$ cat src/rtl/alu_pkg.sv
// Shared types, defaults and operand-need lookup for the alu_dut_core slice.
package alu_pkg;

    localparam int DEF_WIDTH       = 8;
    localparam int DEF_CWIDTH      = 4;
    localparam int DEF_WAIT_CYCLES = 16;

    typedef enum logic [3:0] {
        A_ADD     = 4'd0,
        A_SUB     = 4'd1,
        A_ADD_CIN = 4'd2,
        A_SUB_CIN = 4'd3,
        A_INC_A   = 4'd4,
        A_DEC_A   = 4'd5,
        A_INC_B   = 4'd6,
        A_DEC_B   = 4'd7,
        A_CMP     = 4'd8
    } arith_cmd_e;

    typedef enum logic [3:0] {
        L_AND     = 4'd0,
        L_NAND    = 4'd1,
        L_OR      = 4'd2,
        L_NOR     = 4'd3,
        L_XOR     = 4'd4,
        L_XNOR    = 4'd5,
        L_NOT_A   = 4'd6,
        L_NOT_B   = 4'd7,
        L_SHR1_A  = 4'd8,
        L_SHL1_A  = 4'd9,
        L_SHR1_B  = 4'd10,
        L_SHL1_B  = 4'd11,
        L_ROL_A_B = 4'd12,
        L_ROR_A_B = 4'd13
    } logic_cmd_e;

    typedef enum logic [1:0] {
        IDLE    = 2'd0,
        WAIT_OP = 2'd1,
        EXEC    = 2'd2
    } state_e;

    localparam logic [1:0] NEED_NONE = 2'b00;
    localparam logic [1:0] NEED_A    = 2'b01;
    localparam logic [1:0] NEED_B    = 2'b10;
    localparam logic [1:0] NEED_AB   = 2'b11;

    // Unknown codes need nothing, so any valid operand lets them through to raise ERR.
    function automatic logic [1:0] op_need(input logic mode, input logic [DEF_CWIDTH-1:0] cmd);
        op_need = NEED_NONE;
        if (mode) begin
            case (cmd)
                A_ADD, A_SUB, A_ADD_CIN, A_SUB_CIN, A_CMP: op_need = NEED_AB;
                A_INC_A, A_DEC_A:                          op_need = NEED_A;
                A_INC_B, A_DEC_B:                          op_need = NEED_B;
                default:                                   op_need = NEED_NONE;
            endcase
        end else begin
            case (cmd)
                L_AND, L_NAND, L_OR, L_NOR, L_XOR, L_XNOR,
                L_ROL_A_B, L_ROR_A_B:                      op_need = NEED_AB;
                L_NOT_A, L_SHR1_A, L_SHL1_A:               op_need = NEED_A;
                L_NOT_B, L_SHR1_B, L_SHL1_B:               op_need = NEED_B;
                default:                                   op_need = NEED_NONE;
            endcase
        end
    endfunction

endpackage

$ cat src/rtl/alu_exec.sv
// Combinational compute unit: one command on held or live operands gives result and flags.
module alu_exec
    import alu_pkg::*;
#(
    parameter int WIDTH  = DEF_WIDTH,
    parameter int CWIDTH = DEF_CWIDTH
) (
    input  logic [WIDTH-1:0]  i_a,
    input  logic [WIDTH-1:0]  i_b,
    input  logic [CWIDTH-1:0] i_cmd,
    input  logic              i_mode,
    input  logic              i_cin,
    output logic [WIDTH+1:0]  o_res,
    output logic              o_cout,
    output logic              o_oflow,
    output logic              o_e,
    output logic              o_g,
    output logic              o_l,
    output logic              o_err
);

    localparam int SW = $clog2(WIDTH);
    localparam logic [WIDTH:0] ONE = {{WIDTH{1'b0}}, 1'b1};

    logic [WIDTH:0]   w_t;
    logic [WIDTH-1:0] w_rol;
    logic [WIDTH-1:0] w_ror;
    logic [SW-1:0]    w_amt;
    logic             w_rot_bad;

    assign w_amt     = i_b[SW-1:0];
    // Bit SW of OPB is tolerated; only bits above it flag a bad rotate amount.
    assign w_rot_bad = |(i_b >> (SW + 1));

    always_comb begin
        w_rol = '0;
        w_ror = '0;
        for (int i = 0; i < WIDTH; i++) begin
            w_rol[i] = i_a[SW'(i) - w_amt];
            w_ror[i] = i_a[SW'(i) + w_amt];
        end
    end

    always_comb begin
        o_res   = '0;
        o_cout  = 1'b0;
        o_oflow = 1'b0;
        o_e     = 1'b0;
        o_g     = 1'b0;
        o_l     = 1'b0;
        o_err   = 1'b0;
        w_t     = '0;
        if (i_mode) begin
            case (i_cmd)
                A_ADD:     begin w_t = {1'b0, i_a} + {1'b0, i_b};                          o_res = {1'b0, w_t}; o_cout = w_t[WIDTH]; end
                A_ADD_CIN: begin w_t = {1'b0, i_a} + {1'b0, i_b} + {{WIDTH{1'b0}}, i_cin}; o_res = {1'b0, w_t}; o_cout = w_t[WIDTH]; end
                A_INC_A:   begin w_t = {1'b0, i_a} + ONE;                                  o_res = {1'b0, w_t}; o_cout = w_t[WIDTH]; end
                A_INC_B:   begin w_t = {1'b0, i_b} + ONE;                                  o_res = {1'b0, w_t}; o_cout = w_t[WIDTH]; end
                // Subtracting in WIDTH+1 bits leaves the borrow in the top bit.
                A_SUB:     begin w_t = {1'b0, i_a} - {1'b0, i_b};                          o_res = {2'b00, w_t[WIDTH-1:0]}; o_oflow = w_t[WIDTH]; end
                A_SUB_CIN: begin w_t = {1'b0, i_a} - {1'b0, i_b} - {{WIDTH{1'b0}}, i_cin}; o_res = {2'b00, w_t[WIDTH-1:0]}; o_oflow = w_t[WIDTH]; end
                A_DEC_A:   begin w_t = {1'b0, i_a} - ONE;                                  o_res = {2'b00, w_t[WIDTH-1:0]}; o_oflow = w_t[WIDTH]; end
                A_DEC_B:   begin w_t = {1'b0, i_b} - ONE;                                  o_res = {2'b00, w_t[WIDTH-1:0]}; o_oflow = w_t[WIDTH]; end
                A_CMP: begin
                    o_e = (i_a == i_b);
                    o_g = (i_a > i_b);
                    o_l = (i_a < i_b);
                end
                default: o_err = 1'b1;
            endcase
        end else begin
            case (i_cmd)
                L_AND:     o_res = {2'b00, i_a & i_b};
                L_NAND:    o_res = {2'b00, ~(i_a & i_b)};
                L_OR:      o_res = {2'b00, i_a | i_b};
                L_NOR:     o_res = {2'b00, ~(i_a | i_b)};
                L_XOR:     o_res = {2'b00, i_a ^ i_b};
                L_XNOR:    o_res = {2'b00, ~(i_a ^ i_b)};
                L_NOT_A:   o_res = {2'b00, ~i_a};
                L_NOT_B:   o_res = {2'b00, ~i_b};
                L_SHR1_A:  o_res = {2'b00, i_a >> 1};
                L_SHL1_A:  o_res = {2'b00, i_a << 1};
                L_SHR1_B:  o_res = {2'b00, i_b >> 1};
                L_SHL1_B:  o_res = {2'b00, i_b << 1};
                L_ROL_A_B: if (w_rot_bad) o_err = 1'b1; else o_res = {2'b00, w_rol};
                L_ROR_A_B: if (w_rot_bad) o_err = 1'b1; else o_res = {2'b00, w_ror};
                default:   o_err = 1'b1;
            endcase
        end
    end

endmodule

$ cat src/rtl/alu_dut_core.sv
// ALU core: operand collection FSM, wait counter and registered outputs.
// Build option: define ALU_WAIT_EN to hold a lone operand and wait for its partner.
module alu_dut_core
    import alu_pkg::*;
#(
    parameter int WIDTH       = DEF_WIDTH,
    parameter int CWIDTH      = DEF_CWIDTH,
    parameter int WAIT_CYCLES = DEF_WAIT_CYCLES,
    localparam int CNT_W      = $clog2(WAIT_CYCLES + 1)
) (
    input  logic              CLK,
    input  logic              RST,
    input  logic [WIDTH-1:0]  OPA,
    input  logic [WIDTH-1:0]  OPB,
    input  logic [CWIDTH-1:0] CMD,
    input  logic              MODE,
    input  logic              CIN,
    input  logic              CE,
    input  logic [1:0]        INP_VALID,
    output logic [WIDTH+1:0]  RES,
    output logic              COUT,
    output logic              OFLOW,
    output logic              E,
    output logic              G,
    output logic              L,
    output logic              ERR,
    output state_e            o_dbg_state,
    output logic [CNT_W-1:0]  o_dbg_cnt
);

    state_e             r_state;
    logic [CNT_W-1:0]   r_cnt;
    logic [WIDTH-1:0]   r_a, r_b;
    logic [CWIDTH-1:0]  r_cmd;
    logic               r_mode, r_cin;
    logic [1:0]         r_have;
    logic [WIDTH+1:0]   r_res;
    logic               r_cout, r_oflow, r_e, r_g, r_l, r_err;

    state_e             w_state_nxt;
    logic [CNT_W-1:0]   w_cnt_nxt;
    logic               w_in_wait, w_load, w_force_err, w_latch_ctl, w_latch_ops;
    logic [CWIDTH-1:0]  w_cmd;
    logic               w_mode, w_cin;
    logic [WIDTH-1:0]   w_a, w_b;
    logic [1:0]         w_need;
    logic [WIDTH+1:0]   w_res;
    logic               w_cout, w_oflow, w_e, w_g, w_l, w_err;

    // While waiting, the held command wins and the held operand fills the missing slot.
    assign w_in_wait = (r_state == WAIT_OP);
    assign w_cmd     = w_in_wait ? r_cmd  : CMD;
    assign w_mode    = w_in_wait ? r_mode : MODE;
    assign w_cin     = w_in_wait ? r_cin  : CIN;
    assign w_a       = (w_in_wait && !INP_VALID[0]) ? r_a : OPA;
    assign w_b       = (w_in_wait && !INP_VALID[1]) ? r_b : OPB;
    assign w_need    = op_need(w_mode, w_cmd);

    alu_exec #(.WIDTH(WIDTH), .CWIDTH(CWIDTH)) u_exec (
        .i_a     (w_a),
        .i_b     (w_b),
        .i_cmd   (w_cmd),
        .i_mode  (w_mode),
        .i_cin   (w_cin),
        .o_res   (w_res),
        .o_cout  (w_cout),
        .o_oflow (w_oflow),
        .o_e     (w_e),
        .o_g     (w_g),
        .o_l     (w_l),
        .o_err   (w_err)
    );

    always_comb begin
        w_state_nxt = r_state;
        w_cnt_nxt   = r_cnt;
        w_load      = 1'b0;
        w_force_err = 1'b0;
        w_latch_ctl = 1'b0;
        w_latch_ops = 1'b0;
        case (r_state)
            WAIT_OP: begin
                if ((INP_VALID & ~r_have) != 2'b00) begin
                    w_load      = 1'b1;
                    w_state_nxt = EXEC;
                    w_cnt_nxt   = '0;
                end else if (r_cnt >= CNT_W'(WAIT_CYCLES)) begin
                    w_load      = 1'b1;
                    w_force_err = 1'b1;
                    w_state_nxt = IDLE;
                    w_cnt_nxt   = '0;
                end else begin
                    w_cnt_nxt   = r_cnt + CNT_W'(1);
                    w_latch_ops = (INP_VALID != 2'b00);
                end
            end
            default: begin
                // EXEC accepts new work exactly like IDLE so results can stream every cycle.
                w_cnt_nxt = '0;
                if (INP_VALID == 2'b00) begin
                    w_state_nxt = IDLE;
                end else if ((w_need & ~INP_VALID) == 2'b00) begin
                    w_load      = 1'b1;
                    w_state_nxt = EXEC;
                end else if (w_need == NEED_AB) begin
`ifdef ALU_WAIT_EN
                    w_latch_ctl = 1'b1;
                    w_latch_ops = 1'b1;
                    w_cnt_nxt   = CNT_W'(1);
                    w_state_nxt = WAIT_OP;
`else
                    w_load      = 1'b1;
                    w_force_err = 1'b1;
                    w_state_nxt = IDLE;
`endif
                end else begin
                    w_state_nxt = IDLE;
                end
            end
        endcase
    end

    always_ff @(posedge CLK) begin
        if (!RST) begin
            r_state <= IDLE;
            r_cnt   <= '0;
            r_a     <= '0;
            r_b     <= '0;
            r_cmd   <= '0;
            r_mode  <= 1'b0;
            r_cin   <= 1'b0;
            r_have  <= 2'b00;
            r_res   <= '0;
            r_cout  <= 1'b0;
            r_oflow <= 1'b0;
            r_e     <= 1'b0;
            r_g     <= 1'b0;
            r_l     <= 1'b0;
            r_err   <= 1'b0;
        end else if (CE) begin
            r_state <= w_state_nxt;
            r_cnt   <= w_cnt_nxt;
            if (w_latch_ctl) begin
                r_cmd  <= CMD;
                r_mode <= MODE;
                r_cin  <= CIN;
                r_have <= INP_VALID;
            end
            if (w_latch_ops) begin
                if (INP_VALID[0]) r_a <= OPA;
                if (INP_VALID[1]) r_b <= OPB;
            end
            if (w_load) begin
                r_res   <= w_force_err ? '0   : w_res;
                r_cout  <= w_force_err ? 1'b0 : w_cout;
                r_oflow <= w_force_err ? 1'b0 : w_oflow;
                r_e     <= w_force_err ? 1'b0 : w_e;
                r_g     <= w_force_err ? 1'b0 : w_g;
                r_l     <= w_force_err ? 1'b0 : w_l;
                r_err   <= w_force_err ? 1'b1 : w_err;
            end
        end
    end

    assign RES         = r_res;
    assign COUT        = r_cout;
    assign OFLOW       = r_oflow;
    assign E           = r_e;
    assign G           = r_g;
    assign L           = r_l;
    assign ERR         = r_err;
    assign o_dbg_state = r_state;
    assign o_dbg_cnt   = r_cnt;

endmodule

$ cat config.mk
export PLATFORM = ihp-sg13g2
export DESIGN_NAME = alu_dut_core
export DESIGN_NICKNAME = d
export VERILOG_FILES = /design/src/rtl/alu_pkg.sv /design/src/rtl/alu_exec.sv /design/src/rtl/alu_dut_core.sv
export SDC_FILE = /design/constraint.sdc
export NUM_CORES = 1
export LEC_CHECK = 0
export ABC_AREA = 1
export BUFFER_PORTS_ARGS = -buffer_cell sg13g2_buf_2
export CORE_ASPECT_RATIO = 1.5
export CORE_UTILIZATION = 41
export CTS_CLUSTER_DIAMETER = 120
export DETAILED_ROUTE_END_ITERATION = 10
export SLEW_MARGIN = 15
export SYNTH_ARGS = -nofsm -noshare
export SYNTH_HDL_FRONTEND = slang
export SYNTH_SLANG_ARGS = --single-unit
$ cat constraint.sdc
create_clock -name CLK -period 2.09 [get_ports CLK]
set_input_delay 0.3135 -clock CLK [delete_from_list [all_inputs] [get_ports CLK]]
set_output_delay 0.3135 -clock CLK [all_outputs]
set_load 0.02 [all_outputs]
* Word-level counts from Yosys, hierarchy flattened
Memories as Yosys holds them, arrays and structs flattened. Cells that the tools add are included.
Storage, ports and cells: flip-flop bits (word level) 23, bits in read-only memories 64, output and inout port bits 23, memories kept 2
Memory list:
- (name not given) | depth 16, width 2, read ports 1, clocked after memory_dff 0, write ports 0, RTL line alu_pkg.sv:52 | case (cmd)
- (name not given) | depth 16, width 2, read ports 1, clocked after memory_dff 0, write ports 0, RTL line alu_pkg.sv:59 | case (cmd)
Operators by class: muxes and demuxes 82, equal/unequal tests 17, add/sub/neg operators 24, magnitude comparators 19, bitwise logic cells 10, reduce and logical (&&, ||, !) cells 14
Operators by type and width (count):
- $pmux 10 s14 | 1
- $pmux 9 s8 | 1
- $lt 3x4->1 const B | 16
- $bmux 1 s3 | 16
- $mux 1 | 45
- $not 8->8 | 5
- $mux 8 | 4
- $eq 4x4->1 const B | 6
- $mux 10 | 2
- $add 8x1->9 const B | 2
- $sub 8x1->9 const B | 2
- $eq 4x3->1 const B | 4
- $mux 5 | 3
- $add 3x3->3 const A | 4
- $mux 2 | 6
- $reduce_or 12->1 | 1
- $sub 3x3->3 const A | 4
- $add 8x8->9 | 1
- $add 9x1->9 | 1
- $reduce_or 9->1 | 1
- $sub 8x8->9 | 1
- $sub 9x1->9 | 1
- $and 8x8->8 | 1
- $eq 4x2->1 const B | 2
- other kinds (28) | 36

* Longest topological paths before layout
Gate-level depths: netlist of the first run.
depth in word-level cells 10, depth in mapped cells 21

* Cells and area by module
From an unflattened synthesis of the first run, not the netlist that was laid out.
Second synthesis, totals: cells, all modules 731, area total of the unflattened synthesis 6992.3 µm²
By module, submodules not included:
- alu_exec | sequential area each 0.0 µm², area an instance 5118.0 µm², cells an instance 601, instances 1
- alu_dut_core | sequential area each 832.8 µm², area an instance 1874.3 µm², cells an instance 130, instances 1

* Least setup slack after synthesis of the first run
OpenSTA, ideal clock, no wires.
kind input -> register, from input OPA[1], to register r_res[7] (netlist: RES[7]), data required time 1.965 ns, setup time 0.125 ns, arrival time 1.561 ns, path slack 0.404 ns, stages 15, cell sequence buf_8 > xor2_1 > xnor2_1 > nor2b_2 > and2_2 > nand3_1 > nor2_2 > nand3_1 > nor2_2 > nand2b_2 > nand2_1 > nor2_2 > nand2_1 > nand2_2 > a21oi_2
On the way: cells in the longest elaborated chain, start to end 7
Ends and longest elaborated chain:
- start: declaration | RTL line alu_dut_core.sv:13 | input logic [WIDTH-1:0] OPA,
- $mux 8 * | RTL line alu_dut_core.sv:55 | assign w_a = (w_in_wait && !INP_VALID[0]) ? r_a : OPA;
- branches (longest 4 deep; another with $sub 8x8->9)
- $mux 10 * | RTL line alu_exec.sv:53 | if (i_mode) begin
- $mux 10 * | RTL line alu_dut_core.sv:154 | r_res <= w_force_err ? '0 : w_res;
- end signal: assignment | RTL line alu_dut_core.sv:154
- end: declaration | RTL line alu_dut_core.sv:37 | logic [WIDTH+1:0] r_res;
Mark *: on every way between the ends. The select of a mux whose other input is x is not followed. A chain may end at the register's enable or synchronous reset.

* Final worst setup path of the first run
from input CMD[3], to register r_res[7] (netlist: RES[7])
On the way: cells in the longest elaborated chain, start to end 9
Ends and longest elaborated chain:
- start: declaration | RTL line alu_dut_core.sv:15 | input logic [CWIDTH-1:0] CMD,
- $mux 4 * | RTL line alu_dut_core.sv:52 | assign w_cmd = w_in_wait ? r_cmd : CMD;
- $mem_v2 16x2, on equally long branches
- $mux 2 | RTL line alu_pkg.sv:51 | if (mode) begin
- $eq 2x2->1 or $and 2x2->2 (tied branches) | RTL line alu_dut_core.sv:105, alu_dut_core.sv:102
- $mux 1 or $logic_not 2->1 (tied branches) | RTL line alu_dut_core.sv:105, alu_dut_core.sv:102
- $mux 1 | RTL line alu_dut_core.sv:102 | end else if ((w_need & ~INP_VALID) == 2'b00) begin
- $mux 1 | RTL line alu_dut_core.sv:100 | if (INP_VALID == 2'b00) begin
- $mux 1 | RTL line alu_dut_core.sv:81 | case (r_state)
- $mux 10 or $reduce_and 2->1 (tied branches)
Mark *: on every way between the ends. The rest lies on a longest branch, timed or not.

==> results of run 1 <==
[stage by stage]
step / utilization (%) / hold WS, ps / power [mW]
3_3_place_gp: 43.8 / 293 / 0.849
4_1_cts: 44.6 / 304 / 1.12
2_1_floorplan: - / 339 / 0.755
3_5_place_dp: 43.8 / 296 / 0.857
5_1_grt: 44.6 / 322 / 1.20
6_report: 44.6 / 300 / 1.12
[cell families after synthesis]
family | after synthesis | share of synthesized area (%)
buffers and inverters | 136 | 15.4
DFF | 15 | 11.0
xor gates and xnor gates | 16 | 3.47
other | 2 | 0.217
AOI/OAI and AO/OA | 154 | 22.4
and+or+nand+nor | 378 | 47.6
[routing by layer]
| metal | share of wire (%) | vias up | global-route usage (%) |
|---|---|---|---|
| Metal5 | 0.037 | - | 0 |
| Metal4 | 13 | 4 | 1.13 |
| Metal3 | 38 | 343 | 12.5 |
| Metal2 | 48 | 2235 | 27.4 |
| Metal1 | - | 2413 | - |
[layout by cell type (no fill, tap or decap), drive strengths merged]
cell type    n
nand4       13
a22oi       20
xnor2       14
nand2      173
o21ai       58
xor2         2
tielo        7
nor2b        1
or3          1
nor2       108
nand2b      12
buf         87
nor3        11
and2         1
dfrbpq      15
nand3       45
and4         1
a21o         4
a21oi       65
tiehi       15
nor4        10
nand3b       2
a221oi       7
inv         98
[state kept, by name, summed over array words and instances, names as in the netlist]
| signal | flops |
|---|---|
| G | 1 |
| E | 1 |
| o_dbg_state | 1 |
| OFLOW | 1 |
| RES | 9 |
| ERR | 1 |
| L | 1 |
[power by group through the flow]
stage	combinational (mW)	clock (mW)	sequential, mW
2_1_floorplan	0.336	0	0.419
3_3_place_gp	0.437	0	0.412
3_5_place_dp	0.444	0	0.413
4_1_cts	0.446	0.262	0.410
5_1_grt	0.506	0.282	0.410
6_report	0.454	0.258	0.410
[worst max-delay path, delay by kind of cell]
| kind | cells | cell delay (ps) |
|---|---|---|
| AO/OA/AOI/OAI | 4 | 410 |
| AND/OR/NAND/NOR | 5 | 490 |
| buffers and inverters | 8 | 680 |
[worst min path at each step]
stage | to | slack [ps] | depth (start not counted)
6_report | G$_SDFFE_PN0P_ | 300 | 2
5_1_grt | o_dbg_state[1]$_SDFFE_PN0P_ | 320 | 2
4_1_cts | G$_SDFFE_PN0P_ | 300 | 2
3_5_place_dp | G$_SDFFE_PN0P_ | 300 | 2
3_3_place_gp | RES[3]$_SDFFE_PN0P_ | 290 | 2
2_1_floorplan | OFLOW$_SDFFE_PN0P_ | 340 | 2
[layout make-up]
class / instances / area [µm²] / area share [%]
repair buffers: 82 / 675 / 9.43
clock buffers: 5 / 118 / 1.65
flip-flops and latches: 15 / 735 / 10.3
multi-input cells: 548 / 4910 / 68.6
inverters: 97 / 555 / 7.75
tie cells: 22 / 160 / 2.23
clock inverters: 1 / 5.44 / 0.0760
[cell usage after synthesis, types with 2 or more instances]
cell type and n:
nand2b_1 10, nand2b_2 2, dfrbpq_1 15, nand3b_1 2
inv_1 82, nor4_1 10, nor2_1 84, nand4_1 13
buf_2 4, nand2_1 145, buf_8 7, buf_4 4
xnor2_1 14, nor3_1 11, nand3_1 45, o21ai_1 58
a22oi_1 20, nor2_2 24, inv_2 15, a21o_1 4
nand2_2 28, xor2_1 2, a221oi_1 7, a21oi_1 63
a21oi_2 2, buf_1 23
==> impl_metrics.ini, run 1 <==
[status]
status = completed

[worst_setup_path]
crit_path_end_kind = flip-flop
cp.arrival_ps = 1920
r2r-start = RES[1]$_SDFFE_PN0P_
worstPathCellList = buf_2 > inv_2 > nor2_2 > inv_2 > nor2_2 > nor2_1 > inv_1 > nor2_1 > a22oi_1 > inv_1 > o21ai_1 > inv_1 > o21ai_1 > buf_1 > buf_1 > nand2_1 > a21oi_2
crit_start = CMD[3]
cp.required_ps = 2100
reg2regPathDepth = 2
slowest_delay_ps = 170
cp_max_fo = 8
critPathLaunchType = input pin
crit_end = RES[7]$_SDFFE_PN0P_
worstSetupPathType = in -> reg
reg2reg_setup_slack_ps = 1620
crit_top_cell = inv_1
r2r-end = RES[1]$_SDFFE_PN0P_
cpMaxStageDelayCell = nor2_2

[floorplan]
initial_core_util_pct = 41.6
die_w_um = 139
row_count = 41
core_mm2 = 0.0161
io_pins = 50
tapCellCount = 0
fp.dieH_um = 191
dieArea_mm2 = 0.0267

[timing]
tightest_slew_ps = 398
setup_slack_ps = 176
finalClockSkew_ps = 0
drv_fanout = 0
setup_viol = 0
slew_violations = 0
fmax_ghz = 0.523
period_share_pct = 91.6
slew_headroom_pct = 84.1
period_minus_slack_ps = 1910
final.setup.tns_ps = 0
rsz0062_at_grt = false
hold_viol = 0

[detailed_routing]
totalWireLength_mm = 18.8
drt_pre_antenna_iters = 5
drt-metal2-wl_mm = 9.04
drc = 0
final_antenna_net_count = 0
wire_per_inst_um = 24.4
wl_metal4_mm = 2.52
wl_metal3_mm = 7.23
avgViaCountPerCell = 6.49
via_count = 4995
drt_iter0_drc = 464

[synthesis]
yosys_warnings = 1
synth_largest_area_cell = nand2_1
synth_cells = 701
synthTopCellsByArea = nand2_1, dfrbpq_1, nor2_1, a21oi_1, o21ai_1
synth_seq_cells = 15
synth_area_mm2 = 0.00669
syn_avg_cell_area_um2 = 9.54
ys_types = 33
ys_seq_area_share_pct = 11.0
synth_ff_type = dfrbpq_1
netlist.area_leader.share_pct = 15.7

[cts]
cts_made_buffers = 5
clk_pin_slew_worst_paths_ps = 20
post-cts-setup-buffers = 0
htreeDepth = 2
cts_tree = done
cts_root_buf = buf_8
cts_resized = 0
ctsHoldBuffers = 0
clock-sinks = 15
clk-insertion-delay-late_ps = 140
cts_buffer_depth = 2

[finish]
final_area_mm2 = 0.00716
areaGrowthSynthToFinish_pct = 7.05
final_cells = 770
n_antenna_cell = 0
layout.nets = 798
drive_gt1_share_pct = 15.8
fillers = 1109

[global_route]
grt_pass1_wl_mm = 29.5
grt_overflow_total = 0
grt_pass1_vias = 4507
grt_max_degree = 9
grt_usage_pct = 9.72
antenna_found_initial = 0

[placement]
dp_cells = 764
placed_area_mm2 = 0.00704
io_buffers = 42
gp_congestion = 0.553
dp.final_hpwl_mm = 16.0
pre_cts_slack_ps = 49.7

[power]
switchingPower_mw = 0.395
p_int_mw = 0.726
power_density_mw_per_mm2 = 157
leakage_nw = 566
p_seq_share_pct = 36.5
swShare_pct = 35.2
p_comb_share_pct = 40.5
ir_drop_v = 0.00300
pwr-share-clk_pct = 23.0

[hold_path]
worstHoldStart = G$_SDFFE_PN0P_
min-delay-path-class = reg -> reg

[job]
drv_cap = 0
(Power assumes the default switching activity.)
==> run 2: changes to the inputs <==
--- a/config.mk
+++ b/config.mk
@@ -11,6 +11,7 @@
 export CORE_UTILIZATION = 41
 export CTS_CLUSTER_DIAMETER = 120
 export DETAILED_ROUTE_END_ITERATION = 10
+export SETUP_SLACK_MARGIN = 0.3
 export SLEW_MARGIN = 15
 export SYNTH_ARGS = -nofsm -noshare
 export SYNTH_HDL_FRONTEND = slang
==> run 2 against run 1 <==
Against the previous run: clock-buffer cell count stayed put; die area is the same; clock skew unchanged; wire length rose by 3.6%; largest power group unchanged; sequential share of layout area fell by 0.69 points; critical path depth shrank 1; via count is 3.3% higher; clock power about the same.
==> impl_metrics.ini, run 2 (synthesis gave the netlist of run 1 again) <==
[floorplan]
die_w_um = 139
core_mm2 = 0.0161
fp.dieH_um = 191
io_pins = 50
initial_core_util_pct = 41.6
dieArea_mm2 = 0.0267
tapCellCount = 0
row_count = 41

[worst_setup_path]
worstPathCellList = buf_16 > xor2_1 > buf_2 > xnor2_1 > nor2b_2 > and2_2 > nand3_1 > nor2_2 > nand3_1 > nor2_2 > nand2b_2 > nand2_2 > nor2_2 > nand2_2 > nand2_2 > a21oi_2
worstSetupPathType = in -> reg
critPathLaunchType = input pin
cp.required_ps = 2100
cpMaxStageDelayCell = xor2_1
cp_max_fo = 5
slowest_delay_ps = 170
crit_path_end_kind = flip-flop
cp.arrival_ps = 1780

[finish]
largest_reg_flops = 9
areaGrowthSynthToFinish_pct = 14.8
drive_gt1_share_pct = 21.3
layout.nets = 830
mostFrequentLayoutCells = nand2_1, nor2_1, inv_1
layout_commonest_cell = nand2_1
n_antenna_cell = 0
final_cells = 802

[power]
ir_drop_v = 0.00313
p_comb_share_pct = 43.0
p_int_mw = 0.757
p_seq_share_pct = 35.0
swShare_pct = 35.3
power_density_mw_per_mm2 = 153
pwr-share-clk_pct = 22.1
leakage_nw = 539
switchingPower_mw = 0.414
total_power_mw = 1.17

[cts]
cts_tree = done
ctsHoldBuffers = 0
cts_buffer_depth = 2
clock-sinks = 15
clk_pin_slew_worst_paths_ps = 20
cts_made_buffers = 5
htreeDepth = 2
cts_root_buf = buf_8
clk-insertion-delay-late_ps = 140

[global_route]
grt_max_degree = 9
grt_pass1_vias = 4525
grt_pass1_wl_mm = 29.6
grt_overflow_total = 0
antenna_found_initial = 0
grt_usage_pct = 9.74

[timing]
slew_headroom_pct = 85.0
slew_violations = 0
drv_fanout = 0
fmax_ghz = 0.565
setup_viol = 0
whs_ps = 298
finalClockSkew_ps = 0
tightest_slew_ps = 376
period_minus_slack_ps = 1770
setup_slack_ps = 321
rsz0062_at_grt = true
hold_viol = 0
period_share_pct = 84.6
final.setup.tns_ps = 0

[placement]
gp_congestion = 0.553
dp_cells = 764
dp.final_hpwl_mm = 16.0
pre_cts_slack_ps = 49.7
io_buffers = 42

[detailed_routing]
drt_pre_antenna_iters = 5
drt_iter0_drc = 502
final_antenna_net_count = 0
wire_per_inst_um = 24.3
totalWireLength_mm = 19.5
drc = 0
via_count = 5159
avgViaCountPerCell = 6.43

[hold_path]
min-delay-path-class = reg -> reg

[job]
drv_cap = 0

[status]
status = completed
[run 2: cell count changes in the layout (fill, tap and decap cells not counted), sizes merged]
cell  delta
buf     +32
[run 2: worst paths after layout]
kind / start / to / slack [ps] / cells after the start
worst max-delay path: OPB[1] / RES[7]$_SDFFE_PN0P_ / 320 / 16
worst min-delay path: G$_SDFFE_PN0P_ / G$_SDFFE_PN0P_ / 300 / 2
worst max register to register: RES[8]$_SDFFE_PN0P_ / RES[8]$_SDFFE_PN0P_ / 1630 / 2
worst min register to register: G$_SDFFE_PN0P_ / G$_SDFFE_PN0P_ / 300 / 2
[run 2: per-layer routing]
metal   vias up  GRT usage [%]  wire length, µm
Metal1     2479              -                -
Metal3      348           12.5             7410
Metal2     2330           27.4             9720
Metal5        -              0                2
Metal4        2           1.07             2340
[run 2: final cells by class]
| cell class | count | area (µm²) |
|---|---|---|
| multi-input combinational | 548 | 5040 |
| sequential | 15 | 735 |
| clock buffer | 5 | 118 |
| timing repair buffer | 114 | 1040 |
| inverter | 97 | 581 |
| tie | 22 | 160 |
| clock inverter | 1 | 5.44 |
| fill | 1100 | 8390 |
[run 2: what timing repair did]
item,CTS,global route
pin swaps,4,25
setup buffers,7,25
endpoints found under the setup margin,8,13
gates resized for setup,1,61
hold endpoints to repair,0,0
[run 2: worst max-delay path, delay by kind of cell]
| kind | cells | cell delay, ps |
|---|---|---|
| AOI/OAI and AO/OA | 1 | 60 |
| xor gates and xnor gates | 2 | 290 |
| buffers and inverters | 2 | 190 |
| and+or+nand+nor | 11 | 910 |
[run 2: metrics by stage]
step / instance area [µm²] / util [%]
floorplan: 6830 / -
global placement: 7040 / 43.8
detailed placement: 7040 / 43.8
CTS: 7210 / 44.9
global route: 7680 / 47.8
finish: 7680 / 47.8
[run 2: power groups by stage]
stage / logic, mW / registers, mW / clock network [mW]
floorplan: 0.336 / 0.419 / 0
global placement: 0.437 / 0.412 / 0
detailed placement: 0.444 / 0.413 / 0
CTS: 0.451 / 0.410 / 0.262
global route: 0.555 / 0.410 / 0.282
finish: 0.503 / 0.410 / 0.259
